--- src/rtl/shift_unit.sv ---
// rtl/shift_unit.sv - 8-bit multi-cycle shifter; optional rotate build via SHIFT_ROTATE_EN
module shift_bit1 (
    input  logic [7:0] din,
    input  logic       dir,
    input  logic       fill_en,
    output logic [7:0] dout,
    output logic       shift_out
);
    always_comb begin
        if (dir) begin
            shift_out = din[7];
            dout      = {din[6:0], fill_en & din[7]};
        end else begin
            shift_out = din[0];
            dout      = {fill_en & din[0], din[7:1]};
        end
    end
endmodule

module shift_unit (
    input  logic       clk,
    input  logic       rst,
    input  logic       start,
    input  logic       dir,
    input  logic [2:0] amount,
    input  logic [7:0] data_in,
`ifdef SHIFT_ROTATE_EN
    input  logic       rot,
`endif
    output logic       busy,
    output logic       done,
    output logic [7:0] result,
    output logic       carry
);
    typedef enum logic [1:0] {IDLE, SHIFT, DONE} state_t;

    state_t     state, next_state;
    logic [7:0] acc;
    logic [2:0] cnt;
    logic       dir_q;
    logic       rot_q;
    logic       carry_q;
    logic       rot_in;
    logic [7:0] sh_data;
    logic       sh_out;

`ifdef SHIFT_ROTATE_EN
    assign rot_in = rot;
`else
    assign rot_in = 1'b0;
`endif

    shift_bit1 u_shift_bit1 (
        .din       (acc),
        .dir       (dir_q),
        .fill_en   (rot_q),
        .dout      (sh_data),
        .shift_out (sh_out)
    );

    always_ff @(posedge clk) begin
        if (rst) begin
            state   <= IDLE;
            acc     <= 8'h00;
            cnt     <= 3'd0;
            dir_q   <= 1'b0;
            rot_q   <= 1'b0;
            carry_q <= 1'b0;
        end else begin
            state <= next_state;
            case (state)
                IDLE: begin
                    if (start) begin
                        acc     <= data_in;
                        dir_q   <= dir;
                        rot_q   <= rot_in;
                        cnt     <= amount;
                        carry_q <= 1'b0;
                    end
                end
                SHIFT: begin
                    acc     <= sh_data;
                    carry_q <= sh_out;
                    cnt     <= cnt - 3'd1;
                end
                default: ;
            endcase
        end
    end

    // A zero count skips SHIFT so done follows the sampling edge directly
    always_comb begin
        next_state = state;
        case (state)
            IDLE: begin
                if (start) begin
                    next_state = (amount == 3'd0) ? DONE : SHIFT;
                end
            end
            SHIFT: begin
                if (cnt == 3'd1) begin
                    next_state = DONE;
                end
            end
            DONE:    next_state = IDLE;
            default: next_state = IDLE;
        endcase
    end

    assign busy   = (state != IDLE);
    assign done   = (state == DONE);
    assign result = acc;
    assign carry  = carry_q;
endmodule

--- config.mk ---
export PLATFORM = asap7
export DESIGN_NAME = shift_unit
export DESIGN_NICKNAME = d
export VERILOG_FILES = /design/src/rtl/shift_unit.sv
export SDC_FILE = /design/constraint.sdc
export NUM_CORES = 1
export LEC_CHECK = 0
export BUFFER_PORTS_ARGS = -buffer_cell BUFx2_ASAP7_75t_R
export CAP_MARGIN = 15
export CORE_MARGIN = 1.5
export CORE_UTILIZATION = 50
export CORNER = TC
export DETAILED_ROUTE_END_ITERATION = 12
export HOLD_SLACK_MARGIN = 10.0
export PLACE_DENSITY = 0.76
export SYNTH_ARGS = -nofsm -noshare
export SYNTH_HDL_FRONTEND = slang
export SYNTH_SLANG_ARGS = --single-unit
--- constraint.sdc ---
# times in ps, capacitances in fF
create_clock -name clk -period 432 [get_ports clk]
set_clock_uncertainty 20 [all_clocks]
set_input_delay 43.2 -clock clk [delete_from_list [all_inputs] [get_ports clk]]
set_output_delay 43.2 -clock clk [all_outputs]
set_load 1 [all_outputs]
Word level (Yosys, flattened, before mapping). Cells that the tools add are included. W data, S select, Z words.

$add $sub $neg: 1. Eq/ne operators: 5. Muxes and demuxes: 12. Reductions and logical operators: 7.

Operator list (number): $mux W8 (2); $pmux W8 S2 (1); $mux W2 (3); $pmux W3 S2 (1); $reduce_and A2 Y1 (3); $ne A2 B2 Y1 const B (2); $pmux W2 S2 (1); $reduce_bool A2 Y1 (2); $eq A3 B1 Y1 const B (1); $logic_not A3 Y1 (1); $mux W3 (1); $sub A3 B1 Y3 const B (1); $eq A2 B1 Y1 const B (1); $eq A2 B2 Y1 const B (1); $logic_not A2 Y1 (1); $mux W1 (2); $pmux W1 S2 (1).

Register bits: 15. Input bits: 15. Output and inout bits: 11. Word-level logic and storage cells: 30.

Longest topological paths before layout. Gate-level depths: netlist of run 1.

Depth in word-level cells: 4. Gate-level depth with buffers: 6.

Modules after synthesis. A second synthesis of run 1 with hierarchy kept.

Cells, all modules: 125. Area total of the unflattened synthesis: 14.507 um^2.

Modules (own cells, without submodules): shift_unit (times used 1, cells each 106, area each 12.699 um^2); shift_bit1 (times used 1, cells each 19, area each 1.808 um^2).

Least setup slack after synthesis of run 1. Ideal clock, no wire load.

Kind: flip-flop to flip-flop. Start: register state[1]. End: register acc[1], in the netlist result[1]. Arrival: 185.3 ps. Setup slack: 220.0 ps. Stages on the path, launching flop included: 6. Path buffers: 1. Clock period less this slack: 212.0 ps. Path through: DFFHQNx1 BUFx12f INVx8 AO21x2 AO221x1 OA211x2.

Word-level cells in the longest chain between the ends: 3. Elaborated cells between the ends (all ways): 6. Classes of those cells: eq/ne (2); mux (1); reduce/logical (3).

RTL lines: start: declaration (RTL line 37) `state_t state, next_state;`; start signal: assignment (RTL line 70) `state <= next_state;`; $eq A2 B1 Y1 / $logic_not A2 Y1 (equally long branches) (RTL line 71) `case (state)`; $reduce_bool A2 Y1 (no source line) / $ne A2 B2 Y1 (equally long branches); $reduce_and A2 Y1 (no source line); end signal: assignment (RTL line 74) `acc <= data_in;`; end signal: assignment (RTL line 82) `acc <= sh_data;`; end: declaration (RTL line 38) `logic [7:0] acc;`.

Parallel ways exist; a longest one is shown, timed or not. A chain may end at the register's enable or synchronous reset.

Final worst setup path of run 1.
Start: register state[0]. End: output port done.

Word-level cells in the longest chain between the ends: 1.

RTL lines: $eq A2 B2 Y1 (RTL line 111) `assign done = (state == DONE);`; end: declaration (RTL line 31) `output logic done,`.

Every way passes these cells.

==> out/qor.csv, run 1 <==
stage;metric;value;unit
sta;Max Fclk;3511;MHz
clock_network;Clk Latency, worst-skew pair;43;ps
cells_and_area;number of diodes;0;
clock_network;clock transition at the registers of the reported paths;27;ps
critical_path;WS Path Type;register to primary output;
yosys;Synth cell types;27;
clock_network;Post CTS Setup Buffer Count;0;
critical_path;CP max FO;19;
clock_network;Max H-tree Level;1;
cells_and_area;fraction of layout cells with a size suffix above 1;42.86;%
sta;setup repair after global routing missed its margin;false;
clock_network;CTS tree;built;
clock_network;CTS buffer count;3;
sta;setup_tns;0;ps
sta;fin crit share;65.94;%
grt;vias in the first global route;1022;
drt;WL M3;118;microns
clock_network;clk root buf;BUFx2;
floorplanning;starting density of the core;53.27;%
floorplanning;Core ar.;24.93;sq um
critical_path;required time of the critical path;369;ps
power_and_ir_drop;pwr dens;7307;nW/um^2
sta;setup violators final;0;
grt;first-pass GRT wire length;444;microns
power_and_ir_drop;Total Power;115.1;uW
grt;GRT Total Usage;5.000;%
clock_network;Sink Count;15;
drt;DRC violations left;0;
yosys;sequential area share after synthesis;32.93;%
power_and_ir_drop;Leakage;12.35;nW
yosys;Cell Area, Synth;13.28;sq um
placed_design;routability cong.;0.4969;
yosys;ys flop type;DFFHQNx1;
outcome;outcome;complete, no violations;
critical_path;crit path DAT;222;ps
drt;uppermost layer routed;M5;
drt;drt wl/cell;1.592;microns
grt;grt ovf;0;
hold_path;Hold Path Stages;3;
drt;vias per std cell;6.355;
critical_path;worst reg2reg setup slack;153;ps
floorplanning;Die W;8.154;microns
floorplanning;row cnt;18;
hold_path;Worst Min Path Start;amount[1];
cells_and_area;fillers;147;
sta;max-slew violations;0;
yosys;Cells after Synth;108;
sta;Period minus WS final;284.9;ps
sta;Final Hold Viols;0;
grt;pin count of the biggest net entering global routing;20;
yosys;Synth async-reset ratio;0;%
placed_design;DP HPWL;209.7;microns
drt;Starting DRT DRC Count;31;
clock_network;maximum buffer depth of the clock tree;2;
drt;DR pass1 iterations;3;
clock_network;hold_buf cts;2;
critical_path;Startpoint Class;register;
power_and_ir_drop;maximum vdd ir drop;3.044;mV
critical_path;RR Endpoint;result[5];
sta;slew at the pin with the worst max-slew slack;146.7;ps
drt;Post-Route WL;269;microns
yosys;Syn Nets;123;
drt;DR WL M4;31;microns
yosys;FF+latch count, synth;15;
cells_and_area;Final nets;149;
sta;Slew HR;54.16;%
drt;M2 wire length;104;microns
cells_and_area;Area Overhead vs Synth;18.55;%
floorplanning;I/O Pins;26;
hold_path;HP Class;primary input to register;
clock_network;CTS-repair resized insts;0;
yosys;Mapped Avg Cell Area;0.1230;sq um
floorplanning;die outline area;66.49;sq um
critical_path;depth of the most critical reg-to-reg path;4;
critical_path;worst reg2reg startpoint;state[0];
critical_path;CP Capture Type;primary output;
run;Max-cap violations;0;
drt;vias;1074;
placed_design;I/O Buffers;25;
drt;Routed Antenna Nets;0;
yosys;Syn. warnings;1;
floorplanning;chip height;8.154;microns
hold_path;hold endpoint;state[1];
## routing by layer
| layer | global-route usage, % | vias up |
|---|---|---|
| M7 | 0 | - |
| M5 | 2.356 | 0 |
| M2 | 10.94 | 554 |
| M4 | 2.074 | 18 |
| M1 | - | 430 |
| M6 | 0 | 0 |
| M3 | 9.171 | 72 |
## cell usage in the layout, fill, tap and decap left out
cell | netlist | final
AND4x1 | 1 | 1
INVx2 | 1 | 1
AND4x2 | 2 | 2
AND2x2 | 3 | 3
AO221x2 | 1 | 1
OAI22x1 | 1 | 1
NAND2x1 | 6 | 6
AO21x2 | 1 | 1
NOR2x1 | 8 | 8
AO221x1 | 6 | 6
OA211x2 | 11 | 11
NAND2x2 | 1 | 1
OA21x2 | 4 | 4
AO21x1 | 11 | 11
OR4x1 | 1 | 1
INVx1 | 17 | 17
DFFHQNx1 | 15 | 15
INVx8 | 1 | 1
AND5x1 | 1 | 1
AOI21x1 | 1 | 1
OR2x2 | 1 | 1
AOI211x1 | 1 | 1
OR3x1 | 5 | 5
BUFx2 | 2 | 31
AND3x1 | 2 | 2
## synth_stat cells, drive strengths merged, types with 2 or more instances
library cell / count / area (sq um)
AND2: 3 / 0.2624
AND3: 2 / 0.1750
AND4: 3 / 0.3353
AO21: 12 / 1.064
AO221: 7 / 1.035
BUF: 6 / 0.8456
DFFHQN: 15 / 4.374
INV: 19 / 0.9477
NAND2: 7 / 0.6707
NOR2: 8 / 0.6998
OA21: 4 / 0.4082
OA211: 11 / 1.283
OR3: 5 / 0.4374
## area by class of cell
cell class	count	area (sq um)	area share [%]
multi-input combinational	68	7.115	45.19
sequential	15	4.374	27.78
timing repair buffer	27	1.968	12.50
tap	36	1.050	6.667
inverter	19	0.9477	6.019
clock buffer	4	0.2916	1.852
## report_power, final
| group | internal, mW | switching, mW | leakage, nW |
|---|---|---|---|
| Clock | 0.00944 | 0.0132 | 0.273 |
| Combinational | 0.0205 | 0.0158 | 8.68 |
| Sequential | 0.0481 | 0.00802 | 3.40 |
| Total | 0.0781 | 0.0370 | 12.3 |
## per-stage QoR
| stage | cells | setup WS [ps] | hold WS [ps] | instance area [sq um] | utilization (%) |
|---|---|---|---|---|---|
| floorplan | 108 | 220.0 | 34.93 | 13.28 | - |
| global placement | 163 | 159.7 | 55.00 | 15.31 | 61.40 |
| detailed placement | 163 | 157.9 | 55.54 | 15.31 | 61.40 |
| CTS | 169 | 146.3 | 13.28 | 15.75 | 63.16 |
| global route | 169 | 139.7 | 12.89 | 15.75 | 63.16 |
| finish | 169 | 147.1 | 14.11 | 15.75 | 63.16 |
## flip-flops by register name, indices dropped and copies added, names as in the netlist
name and cells:
carry 1, dir_q 1, state 2, cnt 3
result 8
## worst max path at each step
stage | slack (ps) | from | to | depth (start not counted)
after detailed placement | 158 | state[0] | result[6] | 4
after global routing | 140 | state[0] | done | 2
after floorplan | 220 | state[1] | result[1] | 5
after CTS | 146 | state[0] | done | 2
after global placement | 160 | state[0] | result[6] | 4
final | 147 | state[0] | done | 2
## kinds of logic after synthesis
kind of cell | after synthesis | synth area share (%)
AO/OA/AOI/OAI | 37 | 31.83
buffers and inverters | 25 | 13.50
flip-flops | 15 | 32.93
AND/OR/NAND/NOR | 31 | 21.73
## worst max-delay path: stages, from the launching register on
cell      delay (ps)
DFFHQNx1         117
AND2x2            41
BUFx2             20
No activity file was read; power rests on OpenSTA's default activity.
==> run 2: changes to the inputs <==
CORE_UTILIZATION = 48   (was 50)
PLACE_DENSITY = 0.77   (was 0.76)
clock period = 240 ps   (was 432 ps; I/O delays follow)
==> run 2 against run 1 <==
  * First-iteration DRC count down 32%
  * Power up 87%
  * Sequential share of layout area down 2.3 points
  * Utilization up 1.1 points
  * Critical path type unchanged
==> out/qor.csv, run 2 (synthesized netlist as in run 1, its figures left out) <==
stage;metric;value;unit
critical_path;depth of the most critical reg-to-reg path;6;
critical_path;worst reg2reg startpoint;state[1];
power_and_ir_drop;pwr dens;12440;nW/um^2
drt;DRC violations left;0;
grt;GRT Total Usage;4.950;%
clock_network;Max H-tree Level;1;
sta;Max Fclk;4289;MHz
critical_path;crit path DAT;189;ps
drt;M2 wire length;102;microns
floorplanning;I/O Pins;26;
clock_network;Sink Count;15;
clock_network;maximum buffer depth of the clock tree;2;
placed_design;routability cong.;0.4763;
sta;Hold Slack;12.72;ps
floorplanning;die outline area;68.23;sq um
clock_network;Clk Latency, worst-skew pair;42;ps
cells_and_area;most common cell after layout, fill and taps aside;BUFx2;
sta;Slew HR;73.53;%
critical_path;CP cell instances;BUFx6f -> INVx8 -> AND2x2 -> BUFx2;
drt;Post-Route WL;267;microns
cells_and_area;fraction of layout cells with a size suffix above 1;50.00;%
sta;Period minus WS final;233.1;ps
critical_path;CP Capture Type;primary output;
sta;fin crit share;97.14;%
floorplanning;chip height;8.260;microns
placed_design;DP HPWL;217.7;microns
critical_path;Worst path max stage delay;73;ps
cells_and_area;commonest cells after routing, fill and taps aside;BUFx2, INVx1, DFFHQNx1;
power_and_ir_drop;net switching power;66.95;uW
sta;slew at the pin with the worst max-slew slack;84.71;ps
placed_design;Placed Cells;170;
hold_path;Worst Min Path Start;rst;
cells_and_area;number of diodes;0;
run;Max-cap violations;0;
critical_path;worst reg2reg setup slack;10;ps
hold_path;HP Class;primary input to register;
sta;setup violators final;0;
floorplanning;Core ar.;26.87;sq um
cells_and_area;Finished Cell Area;17.26;sq um
outcome;outcome;complete, no violations;
floorplanning;row cnt;19;
power_and_ir_drop;maximum vdd ir drop;5.800;mV
clock_network;CTS buffer count;3;
critical_path;WS Path Type;register to primary output;
floorplanning;Die W;8.260;microns
drt;DR WL M4;22;microns
critical_path;Startpoint Class;register;
cells_and_area;fillers;157;
power_and_ir_drop;part of the power in the clock network;18.5;%
critical_path;required time of the critical path;196;ps
floorplanning;starting density of the core;49.43;%
cells_and_area;Area Overhead vs Synth;29.97;%
placed_design;I/O Buffers;25;
placed_design;Place WS;10.12;ps
sta;Final Hold Viols;0;
sta;setup_tns;0;ps
drt;WL M3;128;microns
grt;first-pass GRT wire length;448;microns
power_and_ir_drop;share of total power in sequential cells;44.5;%
sta;max-slew violations;0;
cells_and_area;max FFs per register;8;
sta;Final WS setup;6.868;ps
cells_and_area;Finished Core Util;64.24;%
critical_path;Crit-path slowest cell;DFFHQNx2;
drt;vias per std cell;5.839;
drt;vias;1086;
power_and_ir_drop;Gate power share;37.0;%
drt;Starting DRT DRC Count;21;
power_and_ir_drop;Total Power;214.7;uW
clock_network;CTS tree;built;
grt;vias in the first global route;1069;
cells_and_area;Final nets;164;
drt;Routed Antenna Nets;0;
drt;drt wl/cell;1.435;microns
power_and_ir_drop;Pint;147.8;uW
power_and_ir_drop;Leakage;14.85;nW
grt;pin count of the biggest net entering global routing;17;
clock_network;clock transition at the registers of the reported paths;27;ps
grt;grt ovf;0;
clock_network;clk root buf;BUFx2;
critical_path;RR Endpoint;result[7];
critical_path;worst setup path end;done;
cells_and_area;post-route insts no fill;186;
placed_design;Post-Place Cell Area;15.92;sq um
sta;setup repair after global routing missed its margin;false;
drt;DR pass1 iterations;4;
critical_path;CP max FO;6;
power_and_ir_drop;Sw Ratio;31.18;%
critical_path;CP startpoint;state[1];
## run 2: cell count changes in the layout (fill, tap and decap cells not counted), sizes merged
cell  delta
BUF     +15
## run 2: per-layer routing
| metal | share of wire [%] | global-route usage, % | vias up |
|---|---|---|---|
| M7 | 0 | 0 | - |
| M3 | 48 | 10.21 | 64 |
| M2 | 38 | 10.13 | 547 |
| M6 | 0 | 0 | 0 |
| M1 | - | - | 460 |
| M4 | 8.2 | 1.816 | 15 |
| M5 | 4.9 | 1.846 | 0 |
## run 2: timing repair
item | in CTS | in global routing
setup endpoints to repair | 1 | 2
cloned | 0 | 0
hold buffers | 10 | 0
hold endpoints to repair | 6 | 0
resized for setup | 1 | 2
setup buffers | 0 | 2
pin swaps | 0 | 0
## run 2: cell type report
cell class	instances	area [sq um]	area share [%]
multi-input combinational	68	7.115	41.22
clock buffer	4	0.2916	1.689
inverter	19	0.9477	5.490
sequential	15	4.403	25.51
timing repair buffer	42	3.397	19.68
tap	38	1.108	6.419
## run 2: power groups by stage
stage / combinational (mW) / clock, mW / sequential [mW]
after global placement: 0.0743 / 0 / 0.0988
after CTS: 0.0776 / 0.0407 / 0.0958
final: 0.0796 / 0.0396 / 0.0956
after floorplan: 0.0615 / 0 / 0.0963
after detailed placement: 0.0747 / 0 / 0.0988
after global routing: 0.0837 / 0.0426 / 0.0962
## run 2: worst min path at each step
stage / to / slack (ps) / cells past startpoint
final: cnt[2] / 13 / 5
after floorplan: result[7] / 16 / 2
after CTS: cnt[2] / 12 / 5
after global placement: result[7] / 36 / 3
after detailed placement: result[7] / 37 / 3
after global routing: cnt[2] / 12 / 5
## run 2: critical path, delay by kind of cell, from the launching register on
| family | cells | cell delay [ps] |
|---|---|---|
| flops | 1 | 73 |
| buf+inv | 3 | 54 |
| simple gates | 1 | 18 |
==> run 3: changes to the inputs <==
CELL_PAD_IN_SITES_DETAIL_PLACEMENT = 1   (was default)
CELL_PAD_IN_SITES_GLOBAL_PLACEMENT = 1   (was default)
CORE_UTILIZATION = 36   (was 48)
PLACE_DENSITY = 0.75   (was 0.77)
==> run 3 against run 2 <==
  * Wire length is 16% higher
  * Sequential power fell by 1%
  * Clock power rose by 4%
  * Power up 0.19%
  * Hold slack got worse by 4.2 ps
  * Final area fell by 0.25%
  * Die area is 21% higher
  * Sequential share of layout area barely moved
  * Critical path type unchanged
==> out/qor.csv, run 3 (synthesized netlist as in run 1, its figures left out) <==
stage;metric;value;unit
outcome;outcome;complete, no violations;
cells_and_area;most common cell after layout, fill and taps aside;BUFx2;
sta;setup violators final;0;
critical_path;CP startpoint;state[1];
critical_path;Startpoint Class;register;
drt;Starting DRT DRC Count;26;
grt;first-pass GRT wire length;500;microns
placed_design;routability cong.;0.4686;
floorplanning;Die W;9.074;microns
critical_path;worst setup path end;done;
placed_design;I/O Buffers;25;
sta;Period minus WS final;231.4;ps
critical_path;Worst path max stage delay;71;ps
critical_path;required time of the critical path;196;ps
sta;fin crit share;96.40;%
critical_path;buffer and inverter count on the worst path;3;
power_and_ir_drop;Leakage;14.34;nW
drt;DRC violations left;0;
sta;setup repair after global routing missed its margin;false;
sta;slew at the pin with the worst max-slew slack;86.79;ps
critical_path;CP max FO;6;
critical_path;worst reg2reg startpoint;state[1];
cells_and_area;post-route insts no fill;190;
hold_path;Worst Min Path Start;amount[2];
placed_design;Post-Place Cell Area;15.92;sq um
placed_design;Place WS;10.38;ps
drt;Routed Antenna Nets;0;
clock_network;clock transition at the registers of the reported paths;28;ps
cells_and_area;commonest cells after routing, fill and taps aside;BUFx2, INVx1, DFFHQNx1;
power_and_ir_drop;Total Power;215.2;uW
cells_and_area;Finished Cell Area;17.22;sq um
sta;setup_tns;0;ps
drt;vias per std cell;5.921;
floorplanning;I/O Pins;26;
sta;Final Hold Viols;0;
cells_and_area;fraction of layout cells with a size suffix above 1;48.63;%
drt;DR pass1 iterations;2;
critical_path;depth of the most critical reg-to-reg path;6;
drt;drt wl/cell;1.632;microns
clock_network;Clk Latency, worst-skew pair;43;ps
critical_path;CP cell instances;BUFx6f -> INVx8 -> AND2x2 -> BUFx2;
power_and_ir_drop;maximum vdd ir drop;2.751;mV
grt;pin count of the biggest net entering global routing;17;
cells_and_area;max FFs per register;8;
floorplanning;chip height;9.074;microns
clock_network;clk root buf;BUFx2;
grt;grt ovf;0;
critical_path;RR Endpoint;result[7];
floorplanning;die outline area;82.34;sq um
clock_network;maximum buffer depth of the clock tree;2;
floorplanning;Core ar.;35.93;sq um
cells_and_area;fillers;260;
grt;GRT Total Usage;4.767;%
drt;Post-Route WL;310;microns
grt;vias in the first global route;1131;
floorplanning;row cnt;22;
clock_network;CTS buffer count;3;
critical_path;Crit-path slowest cell;DFFHQNx2;
cells_and_area;Final nets;162;
critical_path;Crit path depth;4;
drt;vias;1125;
critical_path;worst reg2reg setup slack;9;ps
clock_network;Sink Count;15;
sta;Final WS setup;8.649;ps
placed_design;Placed Cells;174;
sta;Max Fclk;4322;MHz
placed_design;DP HPWL;237.8;microns
sta;max-slew violations;0;
critical_path;crit path DAT;187;ps
critical_path;WS Path Type;register to primary output;
clock_network;Max H-tree Level;1;
hold_path;HP Class;primary input to register;
floorplanning;starting density of the core;36.97;%
cells_and_area;number of diodes;0;
cells_and_area;Area Overhead vs Synth;29.64;%
run;Max-cap violations;0;
critical_path;CP Capture Type;primary output;
sta;Slew HR;72.88;%
clock_network;CTS tree;built;
power_and_ir_drop;pwr dens;12500;nW/um^2
critical_path;Largest delay share family, worst path;flip-flops;
## run 3: changes by cell type in the layout (fill, tap and decap cells not counted)
cell | before | now
DFFHQNx2 | 2 | 1
DFFHQNx1 | 13 | 14
BUFx4f | 0 | 1
BUFx6f | 4 | 3
BUFx3 | 3 | 1
## run 3: report_power, final
part           switching, mW  total (mW)  internal (mW)
registers            0.00787      0.0946         0.0867
clock network         0.0240      0.0410         0.0170
logic                 0.0371      0.0796         0.0425
total                 0.0690       0.215          0.146
## run 3: worst min-delay path by stage
stage / endpoint / cells past startpoint / slack, ps
2_1_floorplan: result[7] / 2 / 16
3_3_place_gp: result[7] / 3 / 37
3_5_place_dp: result[7] / 3 / 39
4_1_cts: state[1] / 4 / 11
5_1_grt: state[1] / 4 / 11
6_report: state[1] / 4 / 8
## run 3: layer usage
metal	wire length, microns	track usage [%]	vias up
M6	0	0	0
M5	12	1.549	0
M7	0	0	-
M1	-	-	456
M4	19	1.747	15
M2	127	9.677	604
M3	150	10.08	50
## run 3: stage by stage
stage / utilization (%) / hold WS (ps)
after floorplan: - / 15.73
after global placement: 44.32 / 37.14
after detailed placement: 44.32 / 38.70
after CTS: 47.48 / 10.50
after global routing: 47.93 / 10.57
final: 47.93 / 8.494
## run 3: cell type report
cell class	count	area, sq um	area share (%)
repair buffers	40	3.193	18.54
inverters	19	0.9477	5.504
clock buffers	4	0.2916	1.693
flip-flops and latches	15	4.389	25.49
well taps	44	1.283	7.451
multi-input cells	68	7.115	41.32
## run 3: repair_timing
item / in CTS / in global routing
setup endpoints to repair: 2 / 1
hold buffers: 10 / 0
hold endpoints to repair: 6 / 0
resized for setup: 1 / 1
setup buffers: 1 / 1
## run 3: worst register-to-register path, stage delays in order, from the launching register on
cell and delay [ps]:
DFFHQNx2 68, BUFx6f 24, INVx8 8, AO21x2 35
AO221x2 39, BUFx2 19, INVx1 8
